### config.mk
export PLATFORM = ihp-sg13g2
export DESIGN_NAME = camera_pose_ctrl
export DESIGN_NICKNAME = d
export VERILOG_FILES = /design/src/rtl/camera_pose_pkg.sv /design/src/rtl/axis_repeat.sv /design/src/rtl/camera_pose_ctrl.sv
export SDC_FILE = /design/constraint.sdc
export NUM_CORES = 1
export LEC_CHECK = 0
export BUFFER_PORTS_ARGS = -buffer_cell sg13g2_buf_4
export CAP_MARGIN = 20
export CORE_AREA = 18 18 175 193
export CTS_CLUSTER_SIZE = 4
export DETAILED_ROUTE_END_ITERATION = 6
export DIE_AREA = 0 0 193 211
export PLACE_DENSITY_LB_ADDON = 0.1
export SKIP_CTS_REPAIR_TIMING = 1
export SYNTH_ARGS = -nofsm -noshare
export SYNTH_HDL_FRONTEND = slang
export SYNTH_SLANG_ARGS = --single-unit
### constraint.sdc
create_clock -name clk -period 3.4 [get_ports clk]
set_input_delay 0.17 -clock clk [delete_from_list [all_inputs] [get_ports clk]]
set_output_delay 0.17 -clock clk [all_outputs]
set_load 0.02 [all_outputs]
### src/rtl/camera_pose_pkg.sv
// Shared types, default parameters and saturating / modulo step helpers
// for the button-driven camera pose controller.
package camera_pose_pkg;

  typedef enum logic [1:0] {
    IDLE   = 2'd0,
    DELAY  = 2'd1,
    REPEAT = 2'd2
  } axis_state_e;

  localparam int X_W_DEF          = 11;
  localparam int Y_W_DEF          = 11;
  localparam int ANG_W_DEF        = 9;
  localparam int X_INIT_DEF       = 300;
  localparam int Y_INIT_DEF       = 300;
  localparam int XY_STEP_DEF      = 1;
  localparam int ANG_STEP_DEF     = 5;
  localparam int ANG_MOD_DEF      = 360;
  localparam int REPEAT_DELAY_DEF = 16250000;
  localparam int REPEAT_RATE_DEF  = 3250000;
  localparam int CNT_W_DEF        = 24;

  // One step towards hi or lo, saturating at the bound (underflow included).
  function automatic logic [31:0] clamp_step(input logic [31:0] cur, input logic is_inc,
                                             input logic [31:0] step, input logic [31:0] lo,
                                             input logic [31:0] hi);
    logic [32:0] sum_v;
    logic [31:0] res_v;
    if (is_inc) begin
      sum_v = {1'b0, cur} + {1'b0, step};
      res_v = (sum_v > {1'b0, hi}) ? hi : sum_v[31:0];
    end else begin
      sum_v = {1'b0, lo} + {1'b0, step};
      res_v = ({1'b0, cur} < sum_v) ? lo : (cur - step);
    end
    return res_v;
  endfunction

  function automatic logic [31:0] wrap_step(input logic [31:0] cur, input logic is_inc,
                                            input logic [31:0] step, input logic [31:0] modv);
    logic [32:0] sum_v;
    logic [31:0] res_v;
    if (is_inc) begin
      sum_v = {1'b0, cur} + {1'b0, step};
      res_v = (sum_v >= {1'b0, modv}) ? (sum_v[31:0] - modv) : sum_v[31:0];
    end else begin
      res_v = (cur < step) ? (cur + modv - step) : (cur - step);
    end
    return res_v;
  endfunction

endpackage

### src/rtl/axis_repeat.sv
// Per-axis press/auto-repeat sequencer: turns an inc/dec button pair into
// single-cycle step pulses (first step on the press edge, then delay/rate).
module axis_repeat
  import camera_pose_pkg::*;
#(
  parameter int REPEAT_DELAY = REPEAT_DELAY_DEF,
  parameter int REPEAT_RATE  = REPEAT_RATE_DEF,
  parameter int CNT_W        = CNT_W_DEF
) (
  input  logic clk,
  input  logic reset,
  input  logic inc,
  input  logic dec,
  input  logic hold_off,
  output logic step_inc,
  output logic step_dec
);

  axis_state_e      r_state;
  logic [CNT_W-1:0] r_cnt;
  logic [1:0]       r_prev_dir;
  logic [1:0]       w_dir;
  logic             w_active;
  logic             w_new_press;
  logic             w_expire;
  logic             w_step;

  // w_dir = {dec-only, inc-only}; both pressed cancel to 2'b00
  assign w_dir       = {dec & ~inc, inc & ~dec};
  assign w_active    = (w_dir != 2'b00);
  assign w_new_press = w_active && (w_dir != r_prev_dir);
  assign w_expire    = w_active && (w_dir == r_prev_dir) && (r_state != IDLE) &&
                       (r_cnt == {CNT_W{1'b0}});
  assign w_step      = ~reset & ~hold_off & (w_new_press | w_expire);
  assign step_inc    = w_step & w_dir[0];
  assign step_dec    = w_step & w_dir[1];

  // Previous direction always tracks the buttons so held presses need a re-press after reset/home
  always_ff @(posedge clk) begin
    r_prev_dir <= w_dir;
    if (reset || hold_off) begin
      r_state <= IDLE;
      r_cnt   <= {CNT_W{1'b0}};
    end else if (!w_active) begin
      r_state <= IDLE;
      r_cnt   <= {CNT_W{1'b0}};
    end else if (w_new_press) begin
      r_state <= DELAY;
      r_cnt   <= CNT_W'(REPEAT_DELAY - 1);
    end else if (r_state == IDLE) begin
      r_state <= IDLE;
      r_cnt   <= r_cnt;
    end else if (r_cnt == {CNT_W{1'b0}}) begin
      r_state <= REPEAT;
      r_cnt   <= CNT_W'(REPEAT_RATE - 1);
    end else begin
      r_state <= r_state;
      r_cnt   <= r_cnt - {{(CNT_W-1){1'b0}}, 1'b1};
    end
  end

endmodule

### src/rtl/camera_pose_ctrl.sv
// Camera pose controller: three auto-repeat axes drive clamped x/y offsets
// and a modulo angle, with a home command and a pose-changed strobe.
module camera_pose_ctrl
  import camera_pose_pkg::*;
#(
  parameter int X_W          = X_W_DEF,
  parameter int Y_W          = Y_W_DEF,
  parameter int ANG_W        = ANG_W_DEF,
  parameter int X_INIT       = X_INIT_DEF,
  parameter int Y_INIT       = Y_INIT_DEF,
  parameter int X_MIN        = 0,
  parameter int X_MAX        = 1023,
  parameter int Y_MIN        = 0,
  parameter int Y_MAX        = 767,
  parameter int XY_STEP      = XY_STEP_DEF,
  parameter int ANG_STEP     = ANG_STEP_DEF,
  parameter int ANG_MOD      = ANG_MOD_DEF,
  parameter int REPEAT_DELAY = REPEAT_DELAY_DEF,
  parameter int REPEAT_RATE  = REPEAT_RATE_DEF,
  parameter int CNT_W        = CNT_W_DEF
) (
  input  logic             clk,
  input  logic             reset,
  input  logic             left,
  input  logic             right,
  input  logic             up,
  input  logic             down,
  input  logic             rot_left,
  input  logic             rot_right,
  input  logic             home,
  output logic [X_W-1:0]   x_offset,
  output logic [Y_W-1:0]   y_offset,
  output logic [ANG_W-1:0] angle,
  output logic             moved
);

  logic [X_W-1:0]   r_x,   w_x_next;
  logic [Y_W-1:0]   r_y,   w_y_next;
  logic [ANG_W-1:0] r_ang, w_ang_next;
  logic             r_moved;
  logic             w_x_inc, w_x_dec, w_y_inc, w_y_dec, w_a_inc, w_a_dec;
  logic             w_home_change;

  axis_repeat #(.REPEAT_DELAY(REPEAT_DELAY), .REPEAT_RATE(REPEAT_RATE), .CNT_W(CNT_W)) u_axis_x (
    .clk(clk), .reset(reset), .inc(right), .dec(left), .hold_off(home),
    .step_inc(w_x_inc), .step_dec(w_x_dec)
  );

  axis_repeat #(.REPEAT_DELAY(REPEAT_DELAY), .REPEAT_RATE(REPEAT_RATE), .CNT_W(CNT_W)) u_axis_y (
    .clk(clk), .reset(reset), .inc(down), .dec(up), .hold_off(home),
    .step_inc(w_y_inc), .step_dec(w_y_dec)
  );

  axis_repeat #(.REPEAT_DELAY(REPEAT_DELAY), .REPEAT_RATE(REPEAT_RATE), .CNT_W(CNT_W)) u_axis_a (
    .clk(clk), .reset(reset), .inc(rot_right), .dec(rot_left), .hold_off(home),
    .step_inc(w_a_inc), .step_dec(w_a_dec)
  );

  // Next pose from this cycle's step pulses
  always_comb begin
    w_x_next   = r_x;
    w_y_next   = r_y;
    w_ang_next = r_ang;
    if (w_x_inc || w_x_dec) begin
      w_x_next = X_W'(clamp_step(32'(r_x), w_x_inc, 32'(XY_STEP), 32'(X_MIN), 32'(X_MAX)));
    end else begin
      w_x_next = r_x;
    end
    if (w_y_inc || w_y_dec) begin
      w_y_next = Y_W'(clamp_step(32'(r_y), w_y_inc, 32'(XY_STEP), 32'(Y_MIN), 32'(Y_MAX)));
    end else begin
      w_y_next = r_y;
    end
    if (w_a_inc || w_a_dec) begin
      w_ang_next = ANG_W'(wrap_step(32'(r_ang), w_a_inc, 32'(ANG_STEP), 32'(ANG_MOD)));
    end else begin
      w_ang_next = r_ang;
    end
  end

  assign w_home_change = (r_x != X_W'(X_INIT)) || (r_y != Y_W'(Y_INIT)) ||
                         (r_ang != {ANG_W{1'b0}});

  // Pose registers; moved is high only in cycles where a value really changed
  always_ff @(posedge clk) begin
    if (reset) begin
      r_x     <= X_W'(X_INIT);
      r_y     <= Y_W'(Y_INIT);
      r_ang   <= {ANG_W{1'b0}};
      r_moved <= 1'b0;
    end else if (home) begin
      r_x     <= X_W'(X_INIT);
      r_y     <= Y_W'(Y_INIT);
      r_ang   <= {ANG_W{1'b0}};
      r_moved <= w_home_change;
    end else begin
      r_x     <= w_x_next;
      r_y     <= w_y_next;
      r_ang   <= w_ang_next;
      r_moved <= (w_x_next != r_x) || (w_y_next != r_y) || (w_ang_next != r_ang);
    end
  end

  assign x_offset = r_x;
  assign y_offset = r_y;
  assign angle    = r_ang;
  assign moved    = r_moved;

endmodule

* Word-level counts from Yosys, hierarchy flattened
Index checks and enable logic that the tools add are counted.
Storage, ports and cells: register bits 116, output and inout bits 32
Operators by class: multiplexer cells 31, add/subtract/negate cells 12, $lt $le $gt $ge 6, bitwise gates (word level) 30, reductions and logical operators 46, equal/unequal tests 14
Operators by type and width (count):
- 2-to-1 mux 24 bit | 9
- 2-to-1 mux 11 bit | 8
- logical NOT 24 bit | 3
- subtractor 24 x 1 -> 24 bit (second input constant) | 3
- 2-to-1 mux 9 bit | 4
- adder 11 x 1 -> 12 bit (second input constant) | 2
- > comparator 12 x 10 -> 1 bit (second input constant) | 2
- < comparator 11 x 1 -> 1 bit (second input constant) | 2
- inequality test 11 bit | 2
- inequality test 11 x 9 -> 1 bit (second input constant) | 2
- subtractor 11 x 1 -> 11 bit (second input constant) | 2
- subtractor 9 x 3 -> 9 bit (second input constant) | 2
- bitwise AND 1 bit | 16
- logical AND 1 bit | 12
- nonzero test 2 bit | 6
- OR reduction 4 bit | 3
- NOT 1 bit | 11
- adder 9 x 3 -> 10 bit (second input constant) | 1
- >= comparator 10 x 9 -> 1 bit (second input constant) | 1
- 2-to-1 mux 1 bit | 10
- adder 9 bit (second input constant) | 1
- < comparator 9 x 3 -> 1 bit (second input constant) | 1
- inequality test 9 bit | 1
- nonzero test 3 bit | 3
- 10 further kinds | 32

* Depth between registers and ports, before layout
Gate-level depths: netlist (run 1).
word-level depth 15, mapped depth 12

* Modules after synthesis
Synthesis (run 1) repeated with hierarchy kept, for this count alone.
Unflattened totals: cells, all modules 893, area, all modules 13471.2 um^2
Modules (own cells, without submodules):
- axis_repeat | area each 2650.8 um^2, instances 3, cells each 156, seq. area each 1371.7 um^2
- camera_pose_ctrl | area each 5518.9 um^2, instances 1, cells each 425, seq. area each 1567.6 um^2

* Worst setup path after synthesis (run 1)
OpenSTA, ideal clock, no wires.
path kind register to register, start register r_x[2] (netlist: x_offset[2]), end register r_moved (netlist: moved), path slack 2.012 ns, arrival 1.262 ns, data required time 3.274 ns, path buffers 3, clock period less this slack 1.388 ns, cell stages (with the launch flop) 11, cells stage by stage dfrbpq_1 buf_4 or4_1 buf_1 or4_1 buf_1 a22oi_1 a21oi_1 a21o_1 and4_1 o21ai_1
On the way: cells in the longest elaborated chain, start to end 9, elaborated cells between the ends (all ways) 15, those cells by class 2 x add/sub; 2 x order compare; 2 x eq/ne; 5 x mux; 4 x reduce/logical
Ends and longest elaborated chain:
- start, declared | RTL line camera_pose_ctrl.sv:37 | logic [X_W-1:0] r_x, w_x_next;
- start signal, assigned | RTL line camera_pose_ctrl.sv:87 | r_x <= X_W'(X_INIT);
- start signal, assigned | RTL line camera_pose_ctrl.sv:92 | r_x <= X_W'(X_INIT);
- start signal, assigned | RTL line camera_pose_ctrl.sv:97 | r_x <= w_x_next;
- adder 11 x 1 -> 12 bit | RTL line camera_pose_pkg.sv:30 | sum_v = {1'b0, cur} + {1'b0, step};
- > comparator 12 x 10 -> 1 bit | RTL line camera_pose_pkg.sv:31 | res_v = (sum_v > {1'b0, hi}) ? hi : sum_v[31:0];
- 2-to-1 mux 11 bit | RTL line camera_pose_pkg.sv:31
- 2-to-1 mux 11 bit | RTL line camera_pose_pkg.sv:29 | if (is_inc) begin
- 2-to-1 mux 11 bit | RTL line camera_pose_ctrl.sv:64 | if (w_x_inc || w_x_dec) begin
- inequality test 11 bit | RTL line camera_pose_ctrl.sv:100 | r_moved <= (w_x_next != r_x) || (w_y_next != r_y) || (w_ang_next != r_ang);
- logical OR 1 bit (2 in a row) | RTL line camera_pose_ctrl.sv:100
- 2-to-1 mux 1 bit (*) | RTL line camera_pose_ctrl.sv:91 | end else if (home) begin
- end signal, assigned | RTL line camera_pose_ctrl.sv:95 | r_moved <= w_home_change;
- end signal, assigned | RTL line camera_pose_ctrl.sv:100
- end, declared | RTL line camera_pose_ctrl.sv:40 | logic r_moved;
Mark *: on every way between the ends. The rest lies on a longest branch, timed or not. A chain may end at the register's enable or synchronous reset.

* Final worst setup path (run 1)
start register u_axis_a.r_cnt[5], end register r_ang[6] (netlist: angle[6])
On the way: cells in the longest elaborated chain, start to end 7, elaborated cells between the ends (all ways) 9, those cells by class 2 x mux; 4 x bitwise; 3 x reduce/logical
Ends and longest elaborated chain:
- start, declared | RTL line axis_repeat.sv:20 | logic [CNT_W-1:0] r_cnt;
- start signal, assigned | RTL line axis_repeat.sv:43 | r_cnt <= {CNT_W{1'b0}};
- start signal, assigned | RTL line axis_repeat.sv:46 | r_cnt <= {CNT_W{1'b0}};
- start signal, assigned | RTL line axis_repeat.sv:49 | r_cnt <= CNT_W'(REPEAT_DELAY - 1);
- logical NOT 24 bit (*) | RTL line axis_repeat.sv:33 | (r_cnt == {CNT_W{1'b0}});
- logical AND 1 bit (*) | RTL line axis_repeat.sv:32 | assign w_expire = w_active && (w_dir == r_prev_dir) && (r_state != IDLE) &&
- bitwise OR 1 bit (*) | RTL line axis_repeat.sv:34 | assign w_step = ~reset & ~hold_off & (w_new_press | w_expire);
- bitwise AND 1 bit (*) | RTL line axis_repeat.sv:34
- bitwise AND 1 bit (on tied branches) | RTL line axis_repeat.sv:35, axis_repeat.sv:36
- 2-to-1 mux 9 bit / logical OR 1 bit (equally long branches) | RTL line camera_pose_pkg.sv:43, camera_pose_ctrl.sv:74
- 2-to-1 mux 9 bit (*) | RTL line camera_pose_ctrl.sv:74 | if (w_a_inc || w_a_dec) begin
- end signal, assigned | RTL line camera_pose_ctrl.sv:89 | r_ang <= {ANG_W{1'b0}};
- end signal, assigned | RTL line camera_pose_ctrl.sv:94 | r_ang <= {ANG_W{1'b0}};
- end signal, assigned | RTL line camera_pose_ctrl.sv:99 | r_ang <= w_ang_next;
- end, declared | RTL line camera_pose_ctrl.sv:39 | logic [ANG_W-1:0] r_ang, w_ang_next;
Marks and branches as above.

==> parameters.txt, run 1 <==
Parameter                              Value

CTS
  H-tree depth ... 5
  Clock transition at the registers of the reported paths ... ~0.02 ns
  CTS buffer count ... between 40 and 50
  Latest clock arrival within the worst-skew pair ... roughly 0.36 ns
  Longest Clk Path Bufs ... 3
  CTS tree ... built
  Root cell of the clock tree ... sg13g2_buf_8
  Number of clock sinks ... around 120

Pwr
  Lkg Pwr ... just under 800 nW
  Pwr/cell area ... around 250 nW/um^2
  Max rail drop VDD ... approximately 6000 uV

Finish
  Area Growth Syn to Fin ... 20.0%
  Count of antenna diodes in the layout ... 0
  Commonest cells after routing, fill and taps aside ... sg13g2_a21oi_1, sg13g2_dfrbpq_1, sg13g2_tiehi, sg13g2_nor2_1, sg13g2_o21ai_1
  Share of cells above drive strength 1 ... about a tenth
  Layout Utilization ... 59.6%
  Number of nets in the final layout ... approximately 1,100
  Fin area ... between 15,000 and 20,000 sq um

STA
  Hold violation count in the final report ... 0
  Clock period minus final worst setup slack ... 1.80 ns
  Max-fanout violation count ... 1
  Max-slew headroom ... a little over four fifths
  Final count of pins violating max slew ... 0
  Crit share post-route ... a little over half
  Transition time of the tightest slew-check pin ... just under 0.4 ns
  Upper clock frequency limit ... ~560 MHz
  Setup TNS ... 0 ns
  Clock tree skew after final layout ... approximately 0.0057 ns
  Count of final setup violators ... 0
  Worst hold slack ... between 0.02 and 0.03 ns
  Unrepaired setup endpoints after global routing ... false

Worst setup path
  Sort of element at the start of the critical path ... flop
  Critical path depth ... 8
  R2R depth ... 8
  Worst setup slack for register-to-register paths ... around 1.6 ns
  Worst Path Max Fanout ... 8
  Library cell contributing the largest single delay on the critical path ... sg13g2_nand4_1
  Reg-to-reg endpoint ... angle[6]
  Start of the worst register-to-register path ... u_axis_a.r_cnt[5]
  Number of buffer and inverter instances along the worst setup path ... 1
  Kind of end point of the critical path ... flop
  Critical path's largest stage delay ... about 0.37 ns
  Top Family by Delay on Critical Path ... simple AND/OR/NAND/NOR gates
  CP Launch Point ... u_axis_a.r_cnt[5]
  Class of the most critical setup path ... flop to flop
  Required time at the worst-slack endpoint ... roughly 3.6 ns
  Arrival time worst endpoint ... 2.03 ns
  Critical Path End ... angle[6]
  Cell chain of the critical path ... nor4_2, nand4_1, or4_1, a21oi_2, buf_1, o21ai_1, a21o_1, a21oi_1

Floorplan
  Total number of placement rows ... 46
  Effective utilization at floorplan ... around 50%
  Placeable Area ... between 20,000 and 30,000 sq um
  Die Footprint ... 40,700 sq um
  Num ports ... 41
  Number of well taps ... 0
  Die Width ... around 190 microns
  Die Y-Extent ... 211 microns

Status
  Run status ... complete, but fails checks
  Violated checks ... max-fanout violations

Global route
  Aggregate global routing overflow ... 0
  Pin count of the biggest net entering global routing ... 17
  First-pass GRT wire length ... between 40,000 and 50,000 microns
  Number of global-route vias before repair ... approximately 6,600
  GR Util All Layers ... under 10%
  Antenna violations before repair ... 0

Detailed routing
  DRC violation total after the first TritonRoute iteration ... about 430
  Post-route DRC ... 0
  Routed Antenna Nets ... 0
  Routed len/inst ... about 22 microns
  First-pass detailed-route iteration total ... 4
  Overall via count from detail_route ... around 6,600
  Number of vias per cell after detailed routing ... about 5.9
  DRT Wirelength ... about 25,000 microns

Logic synthesis
  Yosys warns ... 1
  Flops & latches, synth ... 116
  Cell area after synthesis ... approximately 14,000 sq um
  Cells after Synth ... 913
  Sequential element share of the synthesized area ... between 40% and 50%
  Syn_area_per_cell ... 14.8 sq um
  Number of distinct library cells after synthesis ... 40

Place
  Number of port buffers ... 40
  Placed Area ... 14,500 sq um
  Routability congestion estimate ... between 0.4 and 0.5
  Half-perimeter wire length after placement ... between 15,000 and 20,000 microns

Min path
  Cell depth of the worst hold path ... 3
  Min-delay worst type ... input port to flop

Run
  Max Cap Violations ... 0
layer usage:
layer	track usage (%)	wire, microns
Metal5	0	7
Metal4	0	597
Metal3	13.2	10600
Metal2	20.8	13400
flip-flops by register name, indices dropped and copies added (netlist names), 9 cells and up:
| register | flops |
|---|---|
| u_axis_y.r_cnt | 24 |
| y_offset | 11 |
| angle | 9 |
| u_axis_x.r_cnt | 24 |
| x_offset | 11 |
| u_axis_a.r_cnt | 24 |
tightest hold or removal path, delay by kind of cell:
kind	cells	cell delay, ns
buf+inv	2	0.12
simple gates	1	0.05
worst min-delay path by stage:
stage                        start                     end
2_1_floorplan            rot_right  u_axis_a.r_prev_dir[1]
3_3_place_gp   u_axis_a.r_state[1]     u_axis_a.r_state[1]
3_5_place_dp   u_axis_y.r_state[1]     u_axis_y.r_state[1]
4_1_cts                  rot_right  u_axis_a.r_prev_dir[1]
5_1_grt                         up  u_axis_y.r_prev_dir[1]
6_report                        up  u_axis_y.r_prev_dir[1]
metrics by stage:
stage / instances / power [mW] / setup slack [ns]
after floorplan: 1028 / 2.11 / 2.01
after global placement: 1046 / 2.17 / 1.68
after detailed placement: 1046 / 2.17 / 1.62
after CTS: 1107 / 4.13 / 1.59
after global routing: 1113 / 4.25 / 1.41
final: 1113 / 4.10 / 1.60
report_power, final:
part / total [mW] / switching, mW / internal [mW]
Combinational: 0.261 / 0.161 / 0.100
Clock: 1.94 / 0.538 / 1.40
Sequential: 1.90 / 0.0210 / 1.88
Total: 4.10 / 0.720 / 3.38
cell type report:
cell class,count,area (sq um)
Fill cell,1521,11000
Multi-Input combinational cell,685,6850
Sequential cell,116,5680
Clock buffer,49,1500
Timing Repair Buffer,104,1100
Tie cell,116,842
Inverter,31,171
Clock inverter,12,65.3
kinds of logic (layout without fill, tap and decap cells):
group / Yosys count / count (layout) / synth area share (%)
AOI/OAI and AO/OA: 244 / 244 / 17.7
buffers and inverters: 111 / 196 / 7.17
DFF: 116 / 116 / 42.1
muxes: 7 / 7 / 0.940
other: 1 / 116 / 0.0537
and+or+nand+nor: 387 / 387 / 27.0
xor gates and xnor gates: 47 / 47 / 5.05
Yosys cell counts, drive strengths merged:
master | count | area share (%)
nor2 | 97 | 5.3
nand2b | 34 | 2.4
a22oi | 15 | 1.2
nand3b | 4 | 0.38
a21o | 15 | 1.4
nor4 | 21 | 2.3
dfrbpq | 116 | 42
tiehi | 1 | 0.054
nor2b | 24 | 1.6
mux2 | 7 | 0.94
o21ai | 80 | 5.4
buf | 80 | 5.9
a221oi | 15 | 1.6
xnor2 | 35 | 3.8
and2 | 17 | 1.1
and3 | 7 | 0.66
nand3 | 22 | 1.5
xor2 | 12 | 1.3
nor3 | 56 | 4.1
or2 | 14 | 0.95
or3 | 12 | 1.1
nand4 | 18 | 1.5
nand2 | 48 | 2.7
and4 | 7 | 0.75
or4 | 6 | 0.64
inv | 31 | 1.3
a21oi | 119 | 8.1
Note: power is estimated with default switching activity, not from simulation.
==> inputs of run 2 (changes only) <==
==> constraint.sdc (replaced) <==
create_clock -name clk -period 1.65 [get_ports clk]
set_input_delay 0.0825 -clock clk [delete_from_list [all_inputs] [get_ports clk]]
set_output_delay 0.0825 -clock clk [all_outputs]
set_load 0.02 [all_outputs]
==> parameters.txt, run 2 (same netlist as run 1, synthesis figures left out) <==
Parameter                              Value

Detailed routing
  Overall via count from detail_route ... 6,774 (+2.9%)
  Routed Antenna Nets ... 0 (unchanged)
  First-pass detailed-route iteration total ... 5 (+1)
  DRT Wirelength ... 24,900 microns (+1.4%)
  Routed len/inst ... 21.9 microns (-0.78%)
  DRC violation total after the first TritonRoute iteration ... 368 (-15%)
  Post-route DRC ... 0 (unchanged)
  Number of vias per cell after detailed routing ... 5.95 (+0.67%)

Place
  Number of port buffers ... 40 (unchanged)
  Half-perimeter wire length after placement ... 18,700 microns (+1.4%)
  Routability congestion estimate ... 0.492 (unchanged)

STA
  Clock tree skew after final layout ... 0.00710 ns (+0.00138 ns)
  Crit share post-route ... 91.9% (+39 points)
  Upper clock frequency limit ... 659 MHz (+19%)
  Count of final setup violators ... 0 (unchanged)
  Setup TNS ... 0 ns (unchanged)
  Transition time of the tightest slew-check pin ... 0.412 ns (+0.0269 ns)
  Final count of pins violating max slew ... 0 (unchanged)
  Clock period minus final worst setup slack ... 1.52 ns (-0.283 ns)
  Max-slew headroom ... 83.6% (-1.1 points)
  Hold violation count in the final report ... 0 (unchanged)
  Max-fanout violation count ... 1 (unchanged)
  Unrepaired setup endpoints after global routing ... false

Pwr
  Lkg Pwr ... 764 nW (-0.67%)
  Pwr/cell area ... 518 nW/um^2 (+100%)
  Max rail drop VDD ... 28,300 uV (+370%)

Worst setup path
  Arrival time worst endpoint ... 1.76 ns (-0.27 ns)
  Class of the most critical setup path ... flop to flop
  Kind of end point of the critical path ... flop
  Required time at the worst-slack endpoint ... 1.89 ns (-1.74 ns)
  Sort of element at the start of the critical path ... flop
  Worst Path Max Fanout ... 6 (-2)

Floorplan
  Num ports ... 41 (unchanged)
  Effective utilization at floorplan ... 49.7% (unchanged)
  Total number of placement rows ... 46 (unchanged)
  Die Footprint ... 40,700 sq um (unchanged)
  Die Width ... 193 microns (unchanged)
  Number of well taps ... 0 (unchanged)
  Die Y-Extent ... 211 microns (unchanged)
  Placeable Area ... 27,200 sq um (unchanged)

Finish
  Fill cells ... 1,480 (-2.7%)
  Layout Utilization ... 60.4% (+0.78 points)
  Commonest cells after routing, fill and taps aside ... sg13g2_a21oi_1, sg13g2_dfrbpq_1, sg13g2_tiehi, sg13g2_nor2_1, sg13g2_o21ai_1
  Count of antenna diodes in the layout ... 0 (unchanged)
  Number of nets in the final layout ... 1,137 (+2.2%)
  Share of cells above drive strength 1 ... 10.7% (+0.12 points)
  Area Growth Syn to Fin ... 21.6%
  Registers with the most flip-flops ... u_axis_a.r_cnt: 24 flops, u_axis_x.r_cnt: 24 flops, u_axis_y.r_cnt: 24 flops

CTS
  Root cell of the clock tree ... sg13g2_buf_8
  CTS buffer count ... 49 (unchanged)
  Clock transition at the registers of the reported paths ... 0.02 ns (about the same)
  Latest clock arrival within the worst-skew pair ... 0.37 ns (about the same)
  CTS tree ... built
  H-tree depth ... 5 (unchanged)
  Longest Clk Path Bufs ... 3 (unchanged)
  Number of clock sinks ... 116 (unchanged)

Global route
  Number of global-route vias before repair ... 6,751 (+1.9%)
  Aggregate global routing overflow ... 0 (unchanged)
  Routing usage on Metal4 ... 0.0215% (+0.021 points)
  GRT busiest layer ... Metal2
  Antenna violations before repair ... 0 (unchanged)
  Metal3 usage in global routing ... 13.1% (-0.12 points)
  Pin count of the biggest net entering global routing ... 17 (unchanged)
  GR Util Metal2 ... 21.1% (+0.30 points)
  First-pass GRT wire length ... 40,900 microns (+1.1%)
  GR Util All Layers ... 8.38% (+0.038 points)

Status
  Violated checks ... max-fanout violations
  Run status ... complete, but fails checks

Min path
  Min-delay worst type ... input port to flop

Run
  Max Cap Violations ... 0 (unchanged)
[run 2: cell types whose count changed in the layout (fill, tap and decap cells not counted), sizes merged]
| cell | before | now |
|---|---|---|
| buf | 147 | 171 |
| dlygate4sd3 | 6 | 7 |
[run 2: routing by layer]
metal | wire [microns] | vias to the layer above
Metal1 | - | 3602
Metal2 | 13500 | 3030
Metal3 | 10800 | 142
Metal4 | 719 | 0
Metal5 | 0 | -
[run 2: power breakdown]
group / total, mW / internal (mW) / switching [mW]
clock: 4.03 / 2.89 / 1.14
sequential: 3.91 / 3.87 / 0.0419
combinational: 0.558 / 0.218 / 0.340
total: 8.50 / 6.98 / 1.52
[run 2: through the flow]
step / cell area (sq um) / power [mW] / worst slack, ns / hold WS (ns) / cells
2_1_floorplan: 14300 / 4.35 / 0.262 / 0.154 / 1028
3_3_place_gp: 14700 / 4.48 / 0.139 / 0.243 / 1069
3_5_place_dp: 14700 / 4.48 / 0.128 / 0.253 / 1069
4_1_cts: 16300 / 8.54 / 0.110 / -0.138 / 1130
5_1_grt: 16400 / 8.79 / 0.000481 / 0.0225 / 1138
6_report: 16400 / 8.50 / 0.133 / 0.0258 / 1138
[run 2: worst paths after layout]
kind	depth (start not counted)	endpoint	start	slack [ns]
setup / recovery	8	u_axis_x.r_cnt[18]	u_axis_x.r_cnt[7]	0.13
hold / removal	3	u_axis_x.r_prev_dir[0]	left	0.03
setup reg to reg	8	u_axis_x.r_cnt[18]	u_axis_x.r_cnt[7]	0.13
hold reg to reg	2	u_axis_x.r_state[1]	u_axis_x.r_state[1]	0.30
[run 2: layout make-up]
class | instances | area (sq um) | share of cell area [%]
clock inverter | 12 | 65.3 | 0.398
sequential | 116 | 5680 | 34.6
tie | 116 | 842 | 5.12
clock buffer | 49 | 1500 | 9.16
inverter | 31 | 171 | 1.04
timing repair buffer | 129 | 1310 | 7.99
multi-input combinational | 685 | 6850 | 41.7
[run 2: worst max-delay path, stage by stage, from the launching register on]
cell             delay, ns
sg13g2_dfrbpq_1       0.22
sg13g2_nor4_2         0.17
sg13g2_nand4_1        0.19
sg13g2_buf_1          0.12
sg13g2_nor3_2         0.14
sg13g2_and4_1         0.26
sg13g2_nand2_2        0.08
sg13g2_mux2_1         0.13
sg13g2_a21oi_2        0.07
